### src/rtl/rx_cmd_decoder.sv
// Decodes 12-bit command words from the receive stage into a frequency word
// (4-byte transfer with valid/ready), mode, run enable and sticky error flags.
module rx_cmd_decoder #(
  parameter int          TIMEOUT_CYC = 50000,
  parameter logic [31:0] FREQ_INIT   = 32'd96878045,
  parameter int          MODE_W      = 2
) (
  input  logic              ExtClk,
  input  logic              ExtReset,
  input  logic [11:0]       DataIn,
  input  logic              DataInValid,
  output logic [31:0]       FreqWord,
  output logic              FreqValid,
  input  logic              FreqReady,
  output logic [MODE_W-1:0] Mode,
  output logic              Enable,
  output logic              Busy,
  output logic [3:0]        ErrFlags
);
  localparam int CW = (TIMEOUT_CYC > 2) ? $clog2(TIMEOUT_CYC) : 1;
  localparam logic [CW-1:0] TO_LAST = CW'(TIMEOUT_CYC - 1);

  typedef enum logic {IDLE, COLLECT} state_t;
  state_t state, state_nxt;

  logic [1:0]        idx, idx_nxt;
  logic [2:0][7:0]   bytes, bytes_nxt;
  logic [CW-1:0]     cnt, cnt_nxt;
  logic [31:0]       freq_nxt;
  logic              fvalid_nxt, enable_nxt;
  logic [MODE_W-1:0] mode_nxt;
  logic [3:0]        err_nxt, err_set;

  logic [3:0] op;
  logic [7:0] pl;
  logic is_mode, is_run, is_fstart, is_fdata, is_clear, is_bad;
  logic in_col, timeout, complete;

  assign op        = DataIn[11:8];
  assign pl        = DataIn[7:0];
  assign is_mode   = DataInValid && (op == 4'h1);
  assign is_run    = DataInValid && (op == 4'h2);
  assign is_fstart = DataInValid && (op == 4'h3);
  assign is_fdata  = DataInValid && (op == 4'h4);
  assign is_clear  = DataInValid && (op == 4'hF);
  assign is_bad    = DataInValid && !(is_mode || is_run || is_fstart || is_fdata || is_clear);
  assign in_col    = (state == COLLECT);
  // A word in the last countdown cycle wins over the timeout.
  assign timeout   = in_col && !DataInValid && (cnt == TO_LAST);
  assign complete  = in_col && is_fdata && (idx == 2'd3);
  assign Busy      = in_col;

  always_ff @(posedge ExtClk or posedge ExtReset) begin
    if (ExtReset) state <= IDLE;
    else          state <= state_nxt;
  end

  always_comb begin
    state_nxt = state;
    case (state)
      IDLE:    if (is_fstart) state_nxt = COLLECT;
      COLLECT: if (complete || timeout) state_nxt = IDLE;
      default: state_nxt = IDLE;
    endcase
  end

  always_comb begin
    idx_nxt    = idx;
    bytes_nxt  = bytes;
    cnt_nxt    = '0;
    freq_nxt   = FreqWord;
    fvalid_nxt = FreqValid;
    mode_nxt   = Mode;
    enable_nxt = Enable;
    err_set    = '0;
    if (in_col && !DataInValid && !timeout) cnt_nxt = cnt + 1'b1;
    if (is_mode) mode_nxt = pl[MODE_W-1:0];
    if (is_run)  enable_nxt = pl[0];
    if (is_bad)  err_set[0] = 1'b1;
    if (timeout) err_set[1] = 1'b1;
    if (is_fstart) begin
      bytes_nxt[0] = pl;
      idx_nxt      = 2'd1;
      if (in_col) err_set[2] = 1'b1;
    end
    if (is_fdata) begin
      if (!in_col) err_set[2] = 1'b1;
      else begin
        idx_nxt = idx + 2'd1;
        case (idx)
          2'd1:    bytes_nxt[1] = pl;
          2'd2:    bytes_nxt[2] = pl;
          default: ;
        endcase
      end
    end
    if (FreqValid && FreqReady) fvalid_nxt = 1'b0;
    if (complete) begin
      freq_nxt   = {pl, bytes[2], bytes[1], bytes[0]};
      fvalid_nxt = 1'b1;
      if (FreqValid && !FreqReady) err_set[3] = 1'b1;
    end
    err_nxt = (is_clear ? 4'b0 : ErrFlags) | err_set;
  end

  always_ff @(posedge ExtClk or posedge ExtReset) begin
    if (ExtReset) begin
      idx       <= '0;
      bytes     <= '0;
      cnt       <= '0;
      FreqWord  <= FREQ_INIT;
      FreqValid <= 1'b0;
      Mode      <= '0;
      Enable    <= 1'b0;
      ErrFlags  <= '0;
    end else begin
      idx       <= idx_nxt;
      bytes     <= bytes_nxt;
      cnt       <= cnt_nxt;
      FreqWord  <= freq_nxt;
      FreqValid <= fvalid_nxt;
      Mode      <= mode_nxt;
      Enable    <= enable_nxt;
      ErrFlags  <= err_nxt;
    end
  end
endmodule

### config.mk
export PLATFORM = ihp-sg13g2
export DESIGN_NAME = rx_cmd_decoder
export DESIGN_NICKNAME = d
export VERILOG_FILES = /design/src/rtl/rx_cmd_decoder.sv
export SDC_FILE = /design/constraint.sdc
export NUM_CORES = 1
export LEC_CHECK = 0
export BUFFER_PORTS_ARGS = -buffer_cell sg13g2_buf_1
export CORE_MARGIN = 18
export CORE_UTILIZATION = 56
export DETAILED_ROUTE_END_ITERATION = 16
export GPL_TIMING_DRIVEN = 0
export PLACE_DENSITY = 0.84
export SYNTH_ARGS = -nofsm -noshare
export SYNTH_HDL_FRONTEND = slang
export SYNTH_SLANG_ARGS = --single-unit
export TNS_END_PERCENT = 20
### constraint.sdc
create_clock -name ExtClk -period 2.45 [get_ports ExtClk]
set_input_delay 0.245 -clock ExtClk [delete_from_list [all_inputs] [get_ports ExtClk]]
set_output_delay 0.245 -clock ExtClk [all_outputs]
set_load 0.1 [all_outputs]
==> flow_metrics.py, run 1 <==
metrics = {
    "clock_tree": {
        "cts_resized": 0,
        "htree_levels": 4,
        "ctsHoldBuffers": 0,
        "clock_sinks": 83,
        "cts_root_buffer": "buf_4",
        "clkSlewWorstSetupHoldPaths_ps": 30,
        "post-cts-setup-buffers": 0,
        "numCtsBuffers": 17,
        "clk-insertion-delay-late_ps": 330,
        "cts_tree": "built",
        "cts_buffer_depth": 2,
    },
    "synth": {
        "synth_area_sq_um": 6380,
        "synthMuxAreaShare": 0.119,
        "yosysSeqAreaShare": 0.637,
        "ys_warn_count": 1,
        "synthCells": 296,
        "synth_cell_type_count": 29,
        "synth_compound_area_frac": 0.0429,
        "ys_ff_latch": 83,
        "synth_nets": 312,
        "synthSimpleGateAreaFrac": 0.131,
        "synthXorXnorAreaFrac": 0.0341,
        "syn_avg_cell_area_sq_um": 21.6,
        "synth_comb_area_leader": "simple AND/OR/NAND/NOR gates",
    },
    "sta": {
        "finalHoldViolations": 0,
        "final_max_slew_viol_count": 0,
        "fin_worst_skew_ps": 2.84,
        "min_period_over_period": 0.640,
        "worst_slew_pin_slew_ps": 441,
        "fin_setup_tns_ps": 0,
        "drv_fanout": 1,
        "min_period_ps": 1570,
        "hold_slack_ps": 139,
        "grt_setup_unrepaired": "no",
        "finalSetupViolations": 0,
        "relSlewSlack": 0.824,
        "fmaxAchievable_mhz": 637,
    },
    "worst_hold_path": {
        "hp-class": "input port to register",
        "whs_path_depth": 3,
        "hold_path.startpoint": "FreqReady",
        "hold_end": "FreqValid",
    },
    "detailed_routing": {
        "antenna_left": 0,
        "dr_wl_metal3_um": 4320,
        "vias": 2405,
        "top_layer": "Metal5",
        "detail_route.vias_per_cell": 5.95,
        "wl_metal4_um": 77,
        "wl_metal2_um": 5830,
        "drt-initial-drc-count": 159,
        "drt_pass1_iterations": 4,
        "wirelength_um": 10200,
        "drc_errors": 0,
        "post_drt_wl_per_cell_um": 25.3,
    },
    "floorplan": {
        "num_io_pins": 57,
        "rows": 28,
        "tap_cells": 0,
        "dieArea_sq_um": 20400,
        "die_w_um": 143,
        "start_util": 0.569,
        "core_sq_um": 11200,
        "die_h_um": 143,
    },
    "critical_path": {
        "crit_top_cell": "buf_1",
        "r2r_setup_slack_ps": 880,
        "worst_path_dominant_cell_family": "buffers and inverters",
        "r2r-end": "cnt[13]",
        "slowest_stage": "dfrbpq_1",
        "cp_cell_sequence": "nand4_1 > buf_2 > buf_1 > nor3_1 > a21o_1 > buf_4 > buf_1 > nor2_1",
        "crit_arrival_ps": 1780,
        "r2r_start": "cnt[0]",
        "slowest_delay_ps": 240,
        "required_ps": 2660,
        "start_kind": "register",
        "setup.worst_path.class": "register to register",
        "reg2reg_depth": 8,
        "critPathMaxFanout": 8,
        "crit_buf_inv": 4,
        "end_kind": "register",
    },
    "final_layout": {
        "drive_gt1_frac": 0.0619,
        "nets": 409,
        "insertedDiodeCount": 0,
        "regArea_sq_um": 4070,
        "area_growth_pct": 16.1,
        "n_fill_cell": 500,
        "multiInputGateArea_sq_um": 2090,
    },
    "power": {
        "ir_drop_uv": 4890,
        "netSwitchingFraction": 0.283,
        "comb_power_share": 0.215,
        "p_per_area_nw_per_um2": 540,
        "clockPowerShare": 0.214,
        "power.leakage_uw": 0.286,
        "seqPwrFrac": 0.571,
        "p_sw_uw": 1130,
        "internal_power_uw": 2870,
    },
    "global_route": {
        "grt_first_pass_wirelength_um": 16200,
        "grt_max_degree": 17,
        "grtUsageTotal": 0.0728,
        "grt_antenna_before_repair": 0,
        "grt_pass1_vias": 2413,
        "grt_overflow": 0,
    },
    "status": {
        "status": "complete, but fails checks",
        "violations": "fanout limit",
    },
    "place": {
        "port_buffers": 56,
        "dpl.hpwl_um": 7860,
        "gp_congestion": 0.453,
    },
    "run": {
        "drv_cap": 0,
    },
}
==> cell usage after synthesis, drive strengths merged <==
cell,number,area [sq um]
or2,4,36.3
o21ai,19,172
a221oi,1,14.5
nand2,27,196
or4,1,14.5
mux2,42,762
nand4,6,65.3
xnor2,10,145
a21o,4,50.8
or3,2,25.4
nand3,6,54.4
nor2,21,156
nand3b,2,25.4
buf,11,92.5
nor4,8,98.0
nand2b,4,36.3
a21oi,4,36.3
nor2b,1,12.7
dfrbpq,83,4070
and2,1,9.07
and4,3,43.5
nor3,6,61.7
inv,25,136
xor2,5,72.6
==> worst min-delay path, cell delays in order <==
cell,delay (ps)
buf_1,50
nand2b_1,80
nand2_1,60
==> flip-flops by register name (all words and copies together), names as in the netlist <==
register / count
Mode: 2
idx: 2
Enable: 1
bytes: 24
cnt: 16
FreqWord: 32
Busy: 1
FreqValid: 1
ErrFlags: 4
==> per-stage QoR <==
step	cells	instance area [sq um]	setup WS (ps)	util	power, uW
finish	404	7410	881	0.660	4000
global placement	352	6790	47.9	0.605	3150
detailed placement	374	6950	887	0.619	3170
CTS	404	7410	878	0.660	4020
global route	404	7410	754	0.660	4140
floorplan	296	6380	559	-	3010
==> power by group through the flow <==
stage | clock network, uW | logic [uW] | registers, uW
5_1_grt | 934 | 903 | 2310
3_5_place_dp | 0 | 864 | 2310
2_1_floorplan | 0 | 523 | 2480
3_3_place_gp | 0 | 844 | 2300
4_1_cts | 868 | 867 | 2290
6_report | 858 | 859 | 2290
==> cells by family (layout without fill, tap and decap cells) <==
| group | after synthesis | in the layout |
|---|---|---|
| and+or+nand+nor | 92 | 92 |
| DFF | 83 | 83 |
| muxes | 42 | 42 |
| buffers and inverters | 36 | 144 |
| AOI/OAI and AO/OA | 28 | 28 |
| xor gates and xnor gates | 15 | 15 |
==> routing by layer <==
metal,vias up,global-route usage
Metal1,1282,-
Metal2,1091,0.194
Metal3,30,0.108
Metal4,2,0
Metal5,-,0
==> worst max-delay path by stage <==
stage / from / endpoint / cells past startpoint
floorplan: ExtReset / Busy / 1
global placement: ExtReset / FreqWord[2] / 2
detailed placement: cnt[0] / cnt[14] / 8
CTS: cnt[0] / cnt[13] / 8
global route: cnt[0] / cnt[9] / 8
finish: cnt[0] / cnt[13] / 8
==> layout make-up <==
cell class / instances / share of cell area
Buffer: 11 / 0.0125
Clock buffer: 17 / 0.0529
Clock inverter: 13 / 0.00955
Inverter: 25 / 0.0184
Multi-Input combinational cell: 177 / 0.282
Sequential cell: 83 / 0.549
Timing Repair Buffer: 78 / 0.0764
==> placed cells by master (no fill, tap or decap), types with 2 or more instances in the layout <==
cell       n
a21o_1     4
a21oi_1    4
and4_1     3
buf_1     85
buf_2      3
buf_4      2
buf_8     16
dfrbpq_1  83
inv_1     38
mux2_1    42
nand2_1   27
nand2b_1   4
nand3_1    6
nand3b_1   2
nand4_1    6
nor2_1    20
nor3_1     5
nor4_1     7
o21ai_1   19
or2_1      4
or3_1      2
xnor2_1   10
xor2_1     5
Power figures use the tool's default switching activity.
==> run 2: changes to the inputs <==
ABC_AREA = 1   (was unset)
CORE_UTILIZATION = 50   (was 56)
PLACE_DENSITY = 0.8   (was 0.84)
clock period = 1.35 ns   (was 2.45 ns; I/O delays follow)
==> run 2 against run 1 <==
  * Cell count grew 19%
  * Highest routed layer is now Metal4
  * Synthesized cell count grew 18%
  * Clock-buffer cell count did not move
  * The run still ends with fanout limit unresolved
  * Setup slack got worse by 850 ps
==> flow_metrics.py, run 2 <==
metrics = {
    "status": {
        "status": "complete, but fails checks",
        "violations": "fanout limit",
    },
    "place": {
        "dpl.hpwl_um": 8700,
        "gp_congestion": 0.517,
        "port_buffers": 56,
    },
    "power": {
        "internal_power_uw": 4980,
        "seqPwrFrac": 0.588,
        "power_uw": 6750,
        "comb_power_share": 0.180,
        "clockPowerShare": 0.231,
        "p_per_area_nw_per_um2": 896,
        "p_sw_uw": 1770,
        "netSwitchingFraction": 0.263,
        "ir_drop_uv": 10200,
        "power.leakage_uw": 0.326,
    },
    "synth": {
        "syn_avg_cell_area_sq_um": 17.8,
        "synthCells": 349,
        "yosysSeqAreaShare": 0.653,
        "synth_nets": 365,
        "synth_top_area_share": 0.653,
        "synth_compound_area_frac": 0.0871,
        "ys_ff_latch": 83,
        "synthSimpleGateAreaFrac": 0.175,
        "synth_comb_area_leader": "simple AND/OR/NAND/NOR gates",
        "synthXorXnorAreaFrac": 0,
        "ys_dominant_reg_cell": "dfrbpq_1",
        "synth_common_cells": "dfrbpq_1, inv_1, nor2_1",
        "synth_cell_type_count": 22,
        "ys_warn_count": 1,
        "synthMuxAreaShare": 0.0204,
        "synth_area_sq_um": 6230,
        "yosysTopAreaCell": "dfrbpq_1",
        "synth.most_common_cell": "dfrbpq_1",
        "synth_area_leaders": "dfrbpq_1, nor2_1, inv_1",
    },
    "clock_tree": {
        "cts_buffer_depth": 2,
        "cts_tree": "built",
        "clkSlewWorstSetupHoldPaths_ps": 40,
        "numCtsBuffers": 17,
        "htree_levels": 4,
        "clk-insertion-delay-late_ps": 330,
        "cts_root_buffer": "buf_4",
        "clock_sinks": 83,
    },
    "sta": {
        "grt_setup_unrepaired": "yes",
        "worst_slew_pin_slew_ps": 442,
        "finalSetupViolations": 0,
        "min_period_over_period": 0.974,
        "drv_fanout": 1,
        "finalHoldViolations": 0,
        "min_period_ps": 1310,
        "fmaxAchievable_mhz": 760,
        "fin_worst_skew_ps": 3.27,
        "final_max_slew_viol_count": 0,
        "relSlewSlack": 0.824,
        "fin_setup_tns_ps": 0,
    },
    "global_route": {
        "grt_overflow": 0,
        "grt_first_pass_wirelength_um": 18300,
        "grt_antenna_before_repair": 0,
        "grt_pass1_vias": 2817,
        "grtUsageTotal": 0.0752,
        "grt_max_degree": 17,
    },
    "worst_hold_path": {
        "hp-class": "input port to register",
        "hold_path.startpoint": "DataIn[5]",
    },
    "critical_path": {
        "critPathLaunch": "cnt[2]",
        "required_ps": 1560,
        "slowest_delay_ps": 200,
        "r2r_start": "cnt[2]",
        "slowest_stage": "dfrbpq_2",
        "setup.worst_path.class": "register to register",
        "end_kind": "register",
        "cp_cell_sequence": "inv_2 > nor3_2 > nand4_1 > nor3_2 > nand4_1 > nor3_2 > nand2_2 > nand2b_2 > nor2b_2",
        "crit_arrival_ps": 1530,
        "critPathMaxFanout": 4,
        "crit_top_cell": "nor3_2",
        "start_kind": "register",
    },
    "detailed_routing": {
        "drc_errors": 0,
        "post_drt_wl_per_cell_um": 24.2,
        "drt_pass1_iterations": 4,
        "drt-initial-drc-count": 141,
        "wirelength_um": 11700,
        "dr_wl_metal3_um": 4960,
        "detail_route.vias_per_cell": 5.73,
        "wl_metal4_um": 375,
        "antenna_left": 0,
        "vias": 2758,
        "wl_metal2_um": 6330,
    },
    "final_layout": {
        "area_growth_pct": 21.0,
        "layout_commonest_cell": "buf_1",
        "drive_gt1_frac": 0.114,
        "fin_util": 0.620,
        "n_fill_cell": 633,
        "largest_reg_flops": 32,
        "regMostFlops": "FreqWord",
        "nets": 486,
        "reg_top3": "FreqWord x32, bytes x24, cnt x16",
        "final_cell_mix": "buf_1, dfrbpq_1, inv_1, nor2_1, nand2_1",
        "insertedDiodeCount": 0,
    },
    "floorplan": {
        "dieArea_sq_um": 21800,
        "start_util": 0.512,
        "die_w_um": 148,
        "core_sq_um": 12200,
        "num_io_pins": 57,
        "die_h_um": 148,
        "rows": 29,
        "tap_cells": 0,
    },
    "run": {
        "drv_cap": 0,
    },
}
-- run 2: changes by cell type in the layout (fill, tap and decap cells not counted), moves of 8 or more --
cell / before / now
nor3_1: 5 / 13
mux2_1: 42 / 7
a21oi_1: 4 / 30
o21ai_1: 19 / 27
inv_1: 38 / 64
nand2_1: 27 / 36
nor2_1: 20 / 51
buf_1: 85 / 101
xnor2_1: 10 / 0
-- run 2: what timing repair did --
action	in CTS	in global routing
pin swaps	8	13
resized for setup	11	16
setup buffers	17	5
hold endpoints to repair	2	0
hold buffers	2	0
setup endpoints to repair	31	42
-- run 2: area by class of cell --
class                   count  area (sq um)  area share
clock inverters            13          70.8     0.00939
multi-input cells         199          1810       0.240
repair buffers            102           780       0.104
plain buffers              12           102      0.0135
clock buffers              17           392      0.0520
inverters                  55           307      0.0407
flip-flops and latches     83          4080       0.541
-- run 2: metal layers --
layer,vias up,share of wire,track usage
Metal2,1247,0.54,0.197
Metal4,0,0.032,0
Metal3,75,0.42,0.114
Metal1,1436,-,-
Metal5,-,0,0
-- run 2: cell families after synthesis --
family	count (synthesis)
AOI/OAI and AO/OA	59
buffers and inverters	67
DFF	83
muxes	7
and+or+nand+nor	133
-- run 2: worst paths after layout --
kind	endpoint	slack, ps	cells after the start
setup / recovery	cnt[15]	40	9
hold / removal	bytes[5]	30	3
setup reg to reg	cnt[15]	40	9
hold reg to reg	FreqWord[17]	270	1
max in group asynchronous	cnt[1]	580	5
min in group asynchronous	bytes[3]	160	3
-- run 2: worst max-delay path: cells and delay by family (launching register included) --
family | cells | cell delay, ps
buffers and inverters | 1 | 40
AND/OR/NAND/NOR | 8 | 960
flip-flops | 1 | 200
-- run 2: power by group through the flow --
| stage | clock network (uW) | logic (uW) | registers [uW] |
|---|---|---|---|
| floorplan | 0 | 664 | 4290 |
| global placement | 0 | 1170 | 3990 |
| detailed placement | 0 | 1200 | 4000 |
| CTS | 1590 | 1220 | 3970 |
| global route | 1690 | 1290 | 4000 |
| finish | 1560 | 1220 | 3970 |
-- run 2: through the flow --
stage	cells	hold WS, ps	setup slack (ps)	area (sq um)
6_report	481	25.3	35.0	7530
5_1_grt	481	14.2	-63.7	7530
4_1_cts	478	14.4	-45.4	7450
3_5_place_dp	429	260	-571	6810
3_3_place_gp	405	254	-167	6630
2_1_floorplan	349	209	-73.0	6230
==> run 3: changes to the inputs <==
PLACE_DENSITY = 0.77   (was 0.8)
==> run 3 against run 2 <==
  * Fmax barely moved
  * Cell count is the same
  * Largest cell class unchanged
  * Clock-buffer cell count did not move
  * First-iteration DRC count rose by 33%
  * Critical path depth grew 1
  * Via count down 1.2%
  * Setup slack about the same
  * Final area is 0.41% higher
  * Sequential power about the same
  * Total power is 0.18% lower
  * The flow still finishes with violations (fanout limit)
  * Highest routed layer unchanged
  * Die area stayed put
==> flow_metrics.py, run 3 (same netlist as run 2, synthesis figures left out) <==
metrics = {
    "critical_path": {
        "setup.worst_path.class": "register to register",
        "critPathMaxFanout": 4,
        "r2r_start": "cnt[0]",
        "crit_arrival_ps": 1530,
        "crit_end": "cnt[15]",
        "start_kind": "register",
        "r2r_setup_slack_ps": 40,
        "r2r-end": "cnt[15]",
        "required_ps": 1570,
        "end_kind": "register",
        "reg2reg_depth": 10,
        "critPathLaunch": "cnt[0]",
    },
    "clock_tree": {
        "numCtsBuffers": 17,
        "cts_root_buffer": "buf_4",
        "clock_sinks": 83,
        "cts_buffer_depth": 2,
        "clk-insertion-delay-late_ps": 330,
        "clkSlewWorstSetupHoldPaths_ps": 30,
        "cts_tree": "built",
        "htree_levels": 4,
    },
    "final_layout": {
        "drive_gt1_frac": 0.112,
        "area_growth_pct": 21.5,
        "final_cell_mix": "buf_1, dfrbpq_1, inv_1, nor2_1, nand2_1",
        "stdcell_area_sq_um": 7560,
        "layout_commonest_cell": "buf_1",
        "nets": 486,
        "reg_top3": "FreqWord x32, bytes x24, cnt x16",
        "largest_reg_flops": 32,
        "layout.cells.non_filler": 481,
        "fin_util": 0.622,
        "insertedDiodeCount": 0,
        "regMostFlops": "FreqWord",
    },
    "place": {
        "dpl.hpwl_um": 8610,
        "placed_area_sq_um": 6810,
        "port_buffers": 56,
        "dp_cells": 429,
        "gp_congestion": 0.520,
    },
    "detailed_routing": {
        "antenna_left": 0,
        "wl_metal4_um": 407,
        "wirelength_um": 11600,
        "drc_errors": 0,
        "dr_wl_metal3_um": 4820,
        "detail_route.vias_per_cell": 5.66,
        "vias": 2724,
        "wl_metal2_um": 6330,
        "post_drt_wl_per_cell_um": 24.0,
        "drt_pass1_iterations": 4,
        "drt-initial-drc-count": 187,
    },
    "floorplan": {
        "tap_cells": 0,
        "die_w_um": 148,
        "dieArea_sq_um": 21800,
        "rows": 29,
        "die_h_um": 148,
        "core_sq_um": 12200,
        "num_io_pins": 57,
        "start_util": 0.512,
    },
    "power": {
        "ir_drop_uv": 7750,
        "power.leakage_uw": 0.328,
        "p_per_area_nw_per_um2": 891,
    },
    "global_route": {
        "grtUsageTotal": 0.0760,
        "grt_max_degree": 17,
        "grt_overflow": 0,
        "grt_pass1_vias": 2790,
        "grt_first_pass_wirelength_um": 18500,
        "grt_antenna_before_repair": 0,
    },
    "sta": {
        "drv_fanout": 1,
        "worst_slew_pin_slew_ps": 441,
        "finalHoldViolations": 0,
        "final_max_slew_viol_count": 0,
        "relSlewSlack": 0.824,
        "grt_setup_unrepaired": "yes",
        "fin_worst_skew_ps": 3.28,
        "min_period_ps": 1310,
        "finalSetupViolations": 0,
        "fmaxAchievable_mhz": 761,
        "min_period_over_period": 0.974,
    },
    "run": {
        "drv_cap": 0,
    },
    "status": {
        "status": "complete, but fails checks",
        "violations": "fanout limit",
    },
    "worst_hold_path": {
        "hp-class": "input port to register",
    },
}
==> run 3: critical path: stages, from the launching register on <==
cell	delay, ps
dfrbpq_2	200
nand2_2	60
nor3_2	90
nand4_1	100
buf_2	110
nor3_2	100
nand4_1	150
nor3_2	170
nand3_1	150
nand2_2	60
nor2b_2	30
==> run 3: stage by stage <==
stage	TNS [ps]	total power (uW)	setup slack (ps)	hold WS, ps
2_1_floorplan	-935	4950	-73.0	209
3_3_place_gp	-10340	5160	-172	255
3_5_place_dp	-15760	5200	-598	260
4_1_cts	-65.4	6760	-35.0	23.1
5_1_grt	-202	6990	-50.6	21.0
6_report	0	6740	35.3	32.8
==> run 3: final cells by class <==
cell class	count	area [sq um]
fillers	620	4590
flip-flops and latches	83	4070
multi-input cells	199	1810
repair buffers	102	797
clock buffers	17	392
inverters	55	307
plain buffers	12	112
clock inverters	13	70.8
==> run 3: metal layers <==
layer   GRT usage  part of all wire  up-vias
Metal5          0                 0        -
Metal1          -                 -     1437
Metal2      0.205              0.55     1226
Metal4          0             0.035        0
Metal3      0.111              0.42       61
==> run 3: worst min-delay path by stage <==
| stage | startpoint | endpoint | slack, ps | depth (start not counted) |
|---|---|---|---|---|
| floorplan | FreqReady | FreqValid | 210 | 1 |
| global placement | bytes[11] | FreqWord[11] | 250 | 1 |
| detailed placement | bytes[22] | FreqWord[22] | 260 | 1 |
| CTS | DataInValid | ErrFlags[0] | 20 | 3 |
| global route | DataInValid | ErrFlags[0] | 20 | 3 |
| finish | DataInValid | ErrFlags[0] | 30 | 3 |
==> run 3: power breakdown <==
group          internal [uW]  switching (uW)
Clock                    921             633
Combinational            221             998
Sequential              3840             127
==> run 3: repair_timing <==
item	CTS	global route
pin swaps	6	12
setup endpoints to repair	27	38
setup buffers	12	9
endpoints found under the hold margin	3	0
gates resized for setup	8	19
hold buffers	3	0
